==> config.mk <==
export PLATFORM = asap7
export DESIGN_NAME = usb_ptcl_fsm
export DESIGN_NICKNAME = d
export VERILOG_FILES = /design/src/rtl/usb_ptcl_fsm.sv
export SDC_FILE = /design/constraint.sdc
export NUM_CORES = 1
export LEC_CHECK = 0
export ABC_AREA = 0
export BUFFER_PORTS_ARGS = -buffer_cell BUFx2_ASAP7_75t_R
export CORE_UTILIZATION = 40
export CORNER = TC
export DETAILED_ROUTE_END_ITERATION = 6
export GPL_ROUTABILITY_DRIVEN = 0
export MAX_ROUTING_LAYER = M5
export PLACE_DENSITY = 0.78
export SETUP_SLACK_MARGIN = 10.0
export SYNTH_ARGS = -nofsm -noshare
export SYNTH_HDL_FRONTEND = slang
export SYNTH_SLANG_ARGS = --single-unit
export TNS_END_PERCENT = 1
==> constraint.sdc <==
# times in ps, capacitances in fF
create_clock -name clk -period 1380 [get_ports clk]
set_input_delay 0 -clock clk [delete_from_list [all_inputs] [get_ports clk]]
set_output_delay 0 -clock clk [all_outputs]
set_load 0.5 [all_outputs]
==> src/rtl/usb_ptcl_fsm.sv <==
// Host-side USB protocol engine: sequences token/data/handshake packets for one
// IN or OUT transaction, applies reply timeout and retry limits, and reports
// completion plus the last good IN payload.
module usb_ptcl_fsm #(
    parameter int unsigned TIMEOUT     = 255,
    parameter int unsigned MAX_RETRIES = 8
) (
    input  logic        clk,
    input  logic        rst,
    input  logic        txn_start,
    input  logic [1:0]  transaction,
    input  logic [18:0] token_pkt,
    input  logic [71:0] data_pkt,
    output logic        tx_valid,
    output logic [71:0] tx_pkt,
    output logic [1:0]  tx_len,
    input  logic        tx_ready,
    input  logic        rx_valid,
    input  logic [7:0]  rx_pid,
    input  logic [63:0] rx_data,
    input  logic        rx_crc_ok,
    output logic        pkt_sent,
    output logic        txn_done,
    output logic        txn_success,
    output logic [63:0] data_from_ptcl
);

    localparam int unsigned TW = $clog2(TIMEOUT + 1);
    localparam int unsigned RW = $clog2(MAX_RETRIES + 1);

    localparam logic [7:0] PID_ACK   = 8'b01001011;
    localparam logic [7:0] PID_NAK   = 8'b01011010;
    localparam logic [7:0] PID_DATA0 = 8'b11000011;

    typedef enum logic [2:0] {
        IDLE,
        SEND_TOK,
        SEND_DATA,
        WAIT_HS,
        WAIT_DATA,
        SEND_HS,
        DONE
    } state_t;

    state_t        state_q, state_d;
    logic          is_in_q, is_in_d;
    logic [18:0]   token_q, token_d;
    logic [71:0]   data_q, data_d;
    logic [7:0]    hs_pid_q, hs_pid_d;
    logic [RW-1:0] retry_q, retry_d;
    logic [TW-1:0] tmo_q, tmo_d;
    logic          success_q, success_d;
    logic [63:0]   rx_data_q, rx_data_d;

    logic          err;
    logic [RW-1:0] retry_inc;

    // State and datapath registers
    always_ff @(posedge clk or posedge rst) begin
        if (rst) begin
            state_q   <= IDLE;
            is_in_q   <= 1'b0;
            token_q   <= '0;
            data_q    <= '0;
            hs_pid_q  <= '0;
            retry_q   <= '0;
            tmo_q     <= '0;
            success_q <= 1'b0;
            rx_data_q <= '0;
        end else begin
            state_q   <= state_d;
            is_in_q   <= is_in_d;
            token_q   <= token_d;
            data_q    <= data_d;
            hs_pid_q  <= hs_pid_d;
            retry_q   <= retry_d;
            tmo_q     <= tmo_d;
            success_q <= success_d;
            rx_data_q <= rx_data_d;
        end
    end

    // Next-state, packet offer and reply evaluation; errors resolved after the case
    always_comb begin
        state_d     = state_q;
        is_in_d     = is_in_q;
        token_d     = token_q;
        data_d      = data_q;
        hs_pid_d    = hs_pid_q;
        retry_d     = retry_q;
        tmo_d       = '0;
        success_d   = success_q;
        rx_data_d   = rx_data_q;
        err         = 1'b0;
        retry_inc   = retry_q + 1'b1;
        tx_valid    = 1'b0;
        tx_pkt      = '0;
        tx_len      = 2'd0;
        pkt_sent    = 1'b0;
        txn_done    = 1'b0;
        txn_success = 1'b0;

        case (state_q)
            IDLE: begin
                if (txn_start && (transaction == 2'b01 || transaction == 2'b10)) begin
                    is_in_d   = (transaction == 2'b01);
                    token_d   = token_pkt;
                    data_d    = data_pkt;
                    retry_d   = '0;
                    success_d = 1'b0;
                    state_d   = SEND_TOK;
                end
            end
            SEND_TOK: begin
                tx_valid = 1'b1;
                tx_len   = 2'd1;
                tx_pkt   = {token_q, 53'b0};
                if (tx_ready) begin
                    pkt_sent = 1'b1;
                    state_d  = is_in_q ? WAIT_DATA : SEND_DATA;
                end
            end
            SEND_DATA: begin
                tx_valid = 1'b1;
                tx_len   = 2'd2;
                tx_pkt   = data_q;
                if (tx_ready) state_d = WAIT_HS;
            end
            WAIT_HS: begin
                if (rx_valid) begin
                    if (rx_pid == PID_ACK) begin
                        success_d = 1'b1;
                        state_d   = DONE;
                    end else begin
                        err = 1'b1;
                    end
                end else if (tmo_q == TW'(TIMEOUT)) begin
                    err = 1'b1;
                end else begin
                    tmo_d = tmo_q + 1'b1;
                end
            end
            WAIT_DATA: begin
                if (rx_valid) begin
                    if (rx_pid == PID_DATA0 && rx_crc_ok) begin
                        rx_data_d = rx_data;
                        hs_pid_d  = PID_ACK;
                        success_d = 1'b1;
                        state_d   = SEND_HS;
                    end else begin
                        err = 1'b1;
                    end
                end else if (tmo_q == TW'(TIMEOUT)) begin
                    err = 1'b1;
                end else begin
                    tmo_d = tmo_q + 1'b1;
                end
            end
            SEND_HS: begin
                tx_valid = 1'b1;
                tx_len   = 2'd0;
                tx_pkt   = {hs_pid_q, 64'b0};
                if (tx_ready) state_d = success_q ? DONE : WAIT_DATA;
            end
            DONE: begin
                txn_done    = 1'b1;
                txn_success = success_q;
                state_d     = IDLE;
            end
            default: state_d = IDLE;
        endcase

        // One shared error path for both wait states: count it, then either give up or retry
        if (err) begin
            retry_d = retry_inc;
            if (retry_inc == RW'(MAX_RETRIES)) begin
                success_d = 1'b0;
                state_d   = DONE;
            end else if (is_in_q) begin
                hs_pid_d = PID_NAK;
                state_d  = SEND_HS;
            end else begin
                state_d = SEND_DATA;
            end
        end
    end

    assign data_from_ptcl = rx_data_q;

endmodule
# --- Yosys cells after proc, flatten, opt, wreduce, memory -nomap -nowiden ---
# Cells that the tools add are included.
totals:
  regBits: 180
  inputBits: 171
classes:
  add_sub_neg: 2
  n_eq_ne: 20
  n_mux: 47
  reduce_logical: 12
op_table:
  columns: ["op", "n"]
  rows:
  - ["$pmux W72 S3", 1]
  - ["$mux W8", 9]
  - ["$mux W3", 12]
  - ["$ne A3 B3 Y1 const B", 8]
  - ["$pmux W3 S6", 1]
  - ["$mux W1", 17]
  - ["$eq A8 B8 Y1 const B", 2]
  - ["$mux W4", 3]
  - ["$eq A3 B3 Y1 const B", 3]
  - ["$add A8 B1 Y8 const B", 1]
  - ["$eq A8 B7 Y1 const B", 1]
  - ["$reduce_and A8 Y1", 1]
  - ["$eq A3 B2 Y1 const B", 2]
  - ["$add A4 B1 Y4 const B", 1]
  - ["$eq A4 B4 Y1 const B", 1]
  - ["$pmux W2 S2", 1]
  - ["$reduce_and A2 Y1", 2]
  - ["$reduce_bool A2 Y1", 2]
  - ["$eq A3 B1 Y1 const B", 1]
  - ["$logic_not A3 Y1", 1]
  - ["$pmux W1 S3", 1]
  - ["$reduce_and A3 Y1", 1]
  - ["$reduce_or A3 Y1", 1]
  - ["$eq A2 B1 Y1 const B", 1]
  - ["other kinds (6)", 7]

# --- Depth between registers and ports, before layout ---
# Gate-level depths: netlist (run 1).
logic_depth:
  ltp_word: 8
  mapped_depth: 8
  ltp_nobuf: 6

# --- Least setup slack after synthesis (run 1) ---
# No wires, ideal clock.
synth_path:
  path_kind: "reg-to-reg"
  from: "register tmo_q[0]"
  to: "register hs_pid_q[1]"
  arrival_ps: 293.8
  slack_ps: 1060.6
  stages_incl_launch_ff: 8
  path_buffers: 1
  synth_period_minus_slack_ps: 319.4
  path_cell_list: "DFFASRHQNx1 -> OR5x1 -> OR3x1 -> OA21x2 -> AO21x1 -> BUFx6f -> OA21x2 -> NAND2x1"
synth_via:
  elab_chain_cells: 5
  elab_cells_between_ends: 6
  cone_classes: "eq/ne (1); mux (5)"
synth_lines:
  columns: ["item", "line_no", "text"]
  rows:
  - ["start: declaration", "51", "logic [TW-1:0] tmo_q, tmo_d;"]
  - ["start signal: assignment", "77", "tmo_q <= tmo_d;"]
  - ["$eq A8 B8 Y1 *", "137, 153", null]
  - ["$mux W1 *", "137, 153", null]
  - ["$mux W1, on equally long branches", "144, 130", null]
  - ["$pmux W1 S2 *", "103", "case (state_q)"]
  - ["$mux W8 *", "174", "if (err) begin"]
  - ["net hs_pid_d[1]", "49", "logic [7:0] hs_pid_q, hs_pid_d;"]
  - ["end signal: assignment", "75", "hs_pid_q <= hs_pid_d;"]
  - ["end: declaration", "49", null]
# Mark *: on every way through the listed nets, which the timed path passes. The rest lies on a longest branch.
# A chain may end at the register's enable or synchronous reset.

# --- Final worst setup path (run 1) ---
layout_path:
  from: "register state_q[2]"
  to: "register rx_data_q[47] (netlist: data_from_ptcl[47])"
layout_via:
  elab_chain_cells: 2
layout_lines:
  columns: ["item", "line_no", "text"]
  rows:
  - ["start: declaration", "45", "state_t state_q, state_d;"]
  - ["start signal: assignment", "71", "state_q <= state_d;"]
  - ["$eq A3 B3 Y1", "103", null]
  - ["$reduce_and A3 Y1 (no line)", null, null]
  - ["end signal: assignment", "79", "rx_data_q <= rx_data_d;"]
  - ["end: declaration", "53", "logic [63:0] rx_data_q, rx_data_d;"]
# No other way between the ends.

==> results of run 1 <==
## critical path: stages, from the launching register on
cell and delay (ps):
DFFASRHQNx1 100, INVx1 55, AND2x2 39, NAND3x1 115
BUFx6f 86, OA21x2 51, BUFx2 20
## report_power, final
group / internal, mW / switching (mW) / total (mW)
Sequential: 0.204 / 0.0414 / 0.245
Clock: 0.0651 / 0.0595 / 0.125
Combinational: 0.175 / 0.128 / 0.304
## worst min-delay path by stage
stage	endpoint	slack (ps)	cells after the start
2_1_floorplan	data_q[65]	11	1
3_3_place_gp	data_from_ptcl[6]	27	2
3_5_place_dp	data_q[70]	27	2
4_1_cts	data_from_ptcl[57]	-65	2
5_1_grt	data_from_ptcl[61]	-16	5
6_report	data_from_ptcl[61]	-12	5
## logic make-up after synthesis
kind of cell / after synthesis / synth area share, %
AO/OA/AOI/OAI: 215 / 18.9
XOR/XNOR: 2 / 0.259
buffers and inverters: 135 / 5.96
flip-flops: 180 / 55.1
other: 1 / 0.0353
AND/OR/NAND/NOR: 274 / 19.7
## flip-flops by register name (all words and copies together), names as in the netlist
register / count
data_q: 72
data_from_ptcl: 64
token_q: 19
hs_pid_q: 8
tmo_q: 8
retry_q: 4
state_q: 3
is_in_q: 1
success_q: 1
## per-stage QoR
stage | utilization (%) | hold slack (ps) | cell area, µm² | setup WS, ps
2_1_floorplan | - | 10.7 | 132 | 888
3_3_place_gp | 51.2 | 27.1 | 155 | 897
3_5_place_dp | 51.2 | 27.3 | 155 | 890
4_1_cts | 59.7 | -65.2 | 181 | 853
5_1_grt | 67.9 | -16.2 | 206 | 815
6_report | 67.9 | -11.8 | 206 | 816
## metal layers
layer	track usage (%)	share of wire (%)	vias to the layer above
M7	-	0	-
M6	-	0	0
M5	4.84	6.6	0
M4	2.44	8.7	258
M3	21.1	55	965
M2	20.2	29	6535
M1	-	-	4587
## cells in the final DEF, fill, tap and decap left out
master / netlist / routed
BUFx8: 0 / 3
BUFx2: 47 / 939
DFFASRHQNx1: 180 / 180
AND2x4: 3 / 3
AND2x2: 7 / 7
BUFx3: 0 / 4
AOI21x1: 3 / 3
AND3x1: 15 / 15
OR5x1: 1 / 1
INVx1: 87 / 86
INVx3: 0 / 1
AOI22x1: 2 / 2
AO32x1: 1 / 1
NAND2x2: 1 / 1
OR2x2: 4 / 4
AND5x1: 1 / 1
BUFx6f: 1 / 2
AOI211x1: 1 / 1
TIEHIx1: 1 / 180
NAND3x1: 1 / 1
OA22x2: 2 / 2
OAI21x1: 3 / 3
AO221x1: 1 / 1
AO22x1: 9 / 9
OR3x1: 7 / 7
OA21x2: 162 / 162
OAI22x1: 19 / 19
INVx4: 0 / 6
AOI221x1: 1 / 1
NAND2x1: 175 / 175
BUFx10: 0 / 17
AO21x1: 11 / 11
XOR2x2: 2 / 2
NOR3x1: 1 / 1
BUFx4: 0 / 1
NOR2x1: 58 / 58
INVx6: 0 / 3
## final cells by class
cell class / instances / share of cell area, %
tap: 128 / 1.81
multi-input combinational: 491 / 23.4
clock inverter: 9 / 0.418
clock buffer: 22 / 2.03
timing repair buffer: 944 / 33.5
inverter: 87 / 1.87
sequential: 180 / 33.1
tie: 180 / 3.82
==> flow_summary.ini, run 1 <==
[clock_tree]
tritoncts = built
cts.hold.buffers_added = 285
clock_path_buffers = 2
cts.sinks = 180
cts.clk_slew.worst_paths_ps = 20
htreeDepth = 4
clk_latency_ps = 86
post-cts-setup-buffer-count = 0
cts_resized = 0
numCtsBuffers = 17
cts_root_buffer = BUFx4

[timing]
slew_headroom_pct = 8.35
setup_violations = 0
hold_ws_ps = -11.8
rsz0062_at_grt = false
fmax_mhz = 1770
tightest_slew_ps = 293
clock_skew_ps = 6.88
setup_tns_ps = 0
finalHoldViolCount = 53
fin_crit_sh_pct = 40.8
min_period_ps = 564
maxSlewViolCount = 0

[synth]
synth_area_per_cell_um2 = 0.153
synthMostInstantiatedCell = DFFASRHQNx1
seq_area_frac_synth_pct = 55.1
synth_top_area_share_pct = 55.1
ys_ff_latch = 180
synth_cell_types = 30
synth_top_cell_by_area = DFFASRHQNx1
synthTopCellsByCount = 180 x DFFASRHQNx1, 175 x NAND2x1, 162 x OA21x2
syn-instance-count = 807
synthesis.area_um2 = 124
synth-async-reset-ratio_pct = 100
ys_warn_count = 1
synthFlopType = DFFASRHQNx1
yosys-top-cells-area = DFFASRHQNx1 55%, OA21x2 13%, NAND2x1 12%

[detailed_routing]
drt_iter0_markers = 319
drcViolationCount = 0
wl_m2_um = 1130
dr_wl_m3_um = 2120
wl_m4_um = 333
wire_per_inst_um = 1.88
routed-via-count = 12300
vias_per_cell = 6.05
ant_nets = 0
drtPass1Iterations = 4
wl_um = 3840

[floorplan]
start_util_pct = 40.8
die_w_um = 19.6
ios = 313
core-area_um2 = 303
die_h_um = 19.6
dieArea_um2 = 384
rows = 64

[pwr]
power_leakage_nw = 172
max-vdd-ir-drop_mv = 1.20
total_power_mw = 0.673
p_per_area_nw_per_um2 = 3270

[global_route]
grt_pass1_vias = 10100
grt_pass1_wl_um = 4970
grt_max_degree = 119
overflow = 0
grt_use_total_pct = 12.9

[run_status]
violations = hold timing
outcome = complete, but fails checks

[layout]
multi_input_area_um2 = 48.1
regArea_um2 = 68.2
drive_above_1_share_pct = 60.5
instances_no_fill = 2041
diodes = 0
fillers = 1218
syn2layout_area_growth_pct = 66.3
fin_nets = 2072

[critical_path]
cp-end-kind = flip-flop
rrSetupSlack_ps = 816
reg2reg_depth = 6
rr_startpoint = state_q[2]
crit_fanout = 104
crit_start = state_q[2]
crit_end = data_from_ptcl[47]
cp.arrival_ps = 629
r2r-end = data_from_ptcl[47]
path_class = reg -> reg
start_kind = flip-flop
crit_required_ps = 1445

[placed_design]
placed_cells = 1384
numPortBuffers = 312
dp_hpwl_um = 2080

[flow_run]
maxCapViolCount = 0

[hold_path]
holdCritStartpoint = rx_data[61]
hp-class = in -> reg
No activity file was read; power rests on OpenSTA's default activity.
==> inputs of run 2 (changes only) <==
- ABC_AREA: 0 -> 1
- clock period: 1380 -> 590 ps (I/O delays scaled with it)
==> flow_summary.ini, run 2 <==
[critical_path]
cp.arrival_ps = 503
r2r-end = data_q[10]
cp-end-kind = primary output
slowest_stage = DFFASRHQNx1
start_kind = flip-flop
crit_fanout = 55
crit_required_ps = 590
critical-path-max-stage-delay_ps = 85
path_class = reg -> out
crit_chain = INVx3, NOR2x1, NAND2x1, BUFx6f, INVx1, AO221x1, BUFx2
rr_startpoint = state_q[0]
reg2reg_depth = 7
rrSetupSlack_ps = 154

[clock_tree]
cts.sinks = 180
cts.clk_slew.worst_paths_ps = 19
htreeDepth = 4
cts_resized = 0
clock_path_buffers = 2
tritoncts = built
post-cts-setup-buffer-count = 0
clk_latency_ps = 88
cts.hold.buffers_added = 300
numCtsBuffers = 17
cts_root_buffer = BUFx4

[detailed_routing]
wl_um = 4290
ant_nets = 0
vias_per_cell = 6.12
drcViolationCount = 0
drt_iter0_markers = 359
routed-via-count = 13100
wire_per_inst_um = 2.00
drtPass1Iterations = 4

[synth]
synth_area_per_cell_um2 = 0.146
seq_area_frac_synth_pct = 54.1
synth_top_area_share_pct = 54.1
ys_warn_count = 1
synthMostInstantiatedCell = DFFASRHQNx1
synthFlopType = DFFASRHQNx1
syn-instance-count = 867
ys_ff_latch = 180
synth-async-reset-ratio_pct = 100
synth_cell_types = 34
synthesis.area_um2 = 126
synth_top_cell_by_area = DFFASRHQNx1
yosys-top-cells-area = DFFASRHQNx1 54%, NOR2x1 12%, AO21x1 8.9%
synthTopCellsByCount = 180 x DFFASRHQNx1, 168 x NOR2x1, 132 x INVx1

[pwr]
max-vdd-ir-drop_mv = 2.63
power_leakage_nw = 168
p_per_area_nw_per_um2 = 7340

[timing]
rsz0062_at_grt = false
setup_violations = 0
fmax_mhz = 1990
min_period_ps = 503
final.setup.worst_slack_ps = 86.9
hold_ws_ps = -14.9
fin_crit_sh_pct = 85.3
slew_headroom_pct = 14.7
setup_tns_ps = 0
maxSlewViolCount = 0
tightest_slew_ps = 273
clock_skew_ps = 6.76
finalHoldViolCount = 70

[floorplan]
rows = 65
core-area_um2 = 311
ios = 313
die_h_um = 19.8
dieArea_um2 = 391
die_w_um = 19.8
start_util_pct = 40.6

[layout]
fin_nets = 2170
fin_util_pct = 68.0
diodes = 0
syn2layout_area_growth_pct = 67.5
drive_above_1_share_pct = 56.5
largest_reg_flops = 72
fin_area_um2 = 211
regMostFlops = data_q
mostFrequentLayoutCells = 972 x BUFx2, 180 x DFFASRHQNx1, 180 x TIEHIx1
layout_commonest_cell = BUFx2
instances_no_fill = 2142

[hold_path]
worstHoldPathCells = 5
whs_endpoint = data_q[41]
holdCritStartpoint = data_pkt[41]
hp-class = in -> reg

[placed_design]
numPortBuffers = 312
place_ws_ps = 191
dp_hpwl_um = 2170
placed_cells = 1452
postPlaceCellArea_um2 = 158

[run_status]
outcome = complete, but fails checks
violations = hold timing

[global_route]
grt_pass1_vias = 10500
grt_pass1_wl_um = 5290
grt_max_degree = 181
overflow = 0
grt_use_total_pct = 13.8

[flow_run]
maxCapViolCount = 0
[run 2: changes by cell type after synthesis, sizes merged, moves of 6 or more]
cell	delta
AND2	+62
AO21	+148
AO22	-9
AO221	+7
AO32	+10
AOI21	+6
INV	+50
NAND2	-158
NAND3	+6
NOR2	+111
OA21	-158
OAI22	-16
[run 2: cells by family (layout without fill, tap and decap cells)]
kind of cell | count (synthesis) | in the layout | synth area share [%]
XOR/XNOR | 3 | 3 | 0.381
buffers and inverters | 182 | 1148 | 7.84
other | 1 | 180 | 0.0347
AND/OR/NAND/NOR | 297 | 297 | 21.9
AO/OA/AOI/OAI | 204 | 204 | 15.8
flip-flops | 180 | 180 | 54.1
[run 2: where the power goes]
| group | internal (mW) | switching [mW] | total, mW |
|---|---|---|---|
| clock network | 0.152 | 0.150 | 0.303 |
| registers | 0.455 | 0.106 | 0.561 |
| logic | 0.378 | 0.311 | 0.690 |
[run 2: critical path, delay by kind of cell, from the launching register on]
| kind | cells | cell delay (ps) |
|---|---|---|
| simple gates | 2 | 90 |
| compound gates | 1 | 43 |
| buf+inv | 4 | 170 |
| flops | 1 | 85 |
[run 2: through the flow]
stage,hold WS [ps],power [mW]
final,-14.9,1.55
after global routing,-19.9,1.60
after CTS,-68.1,1.46
after detailed placement,24.7,1.05
after global placement,24.5,1.05
after floorplan,7.90,0.941
[run 2: metal layers]
metal  wire length [µm]  global-route usage, %  part of all wire (%)  vias to the layer above
M7                    0                      -                     0                        -
M6                    0                      -                     0                        0
M5                  156                   2.95                   3.6                        0
M4                  601                   4.47                    14                      184
M3                 2260                   21.7                    53                     1218
M2                 1270                   22.6                    30                     6902
M1                    -                      -                     -                     4797
[run 2: worst max-delay path by stage]
stage                from                 end  slack [ps]  cells past startpoint
2_1_floorplan         rst   data_from_ptcl[0]          98                      1
3_3_place_gp   state_q[0]  data_from_ptcl[35]         195                      6
3_5_place_dp   state_q[0]   data_from_ptcl[9]         191                      6
4_1_cts        state_q[2]          tx_pkt[64]          99                      7
5_1_grt        state_q[2]          tx_pkt[70]          64                      7
6_report       state_q[2]          tx_pkt[64]          87                      7
[run 2: final cells by class]
class | instances | area (µm²)
inverters | 137 | 6.12
tie cells | 180 | 7.87
multi-input cells | 504 | 48.1
well taps | 130 | 3.79
flip-flops and latches | 180 | 68.2
clock buffers | 22 | 4.10
fillers | 1273 | 99.3
repair buffers | 979 | 71.9
clock inverters | 10 | 1.47
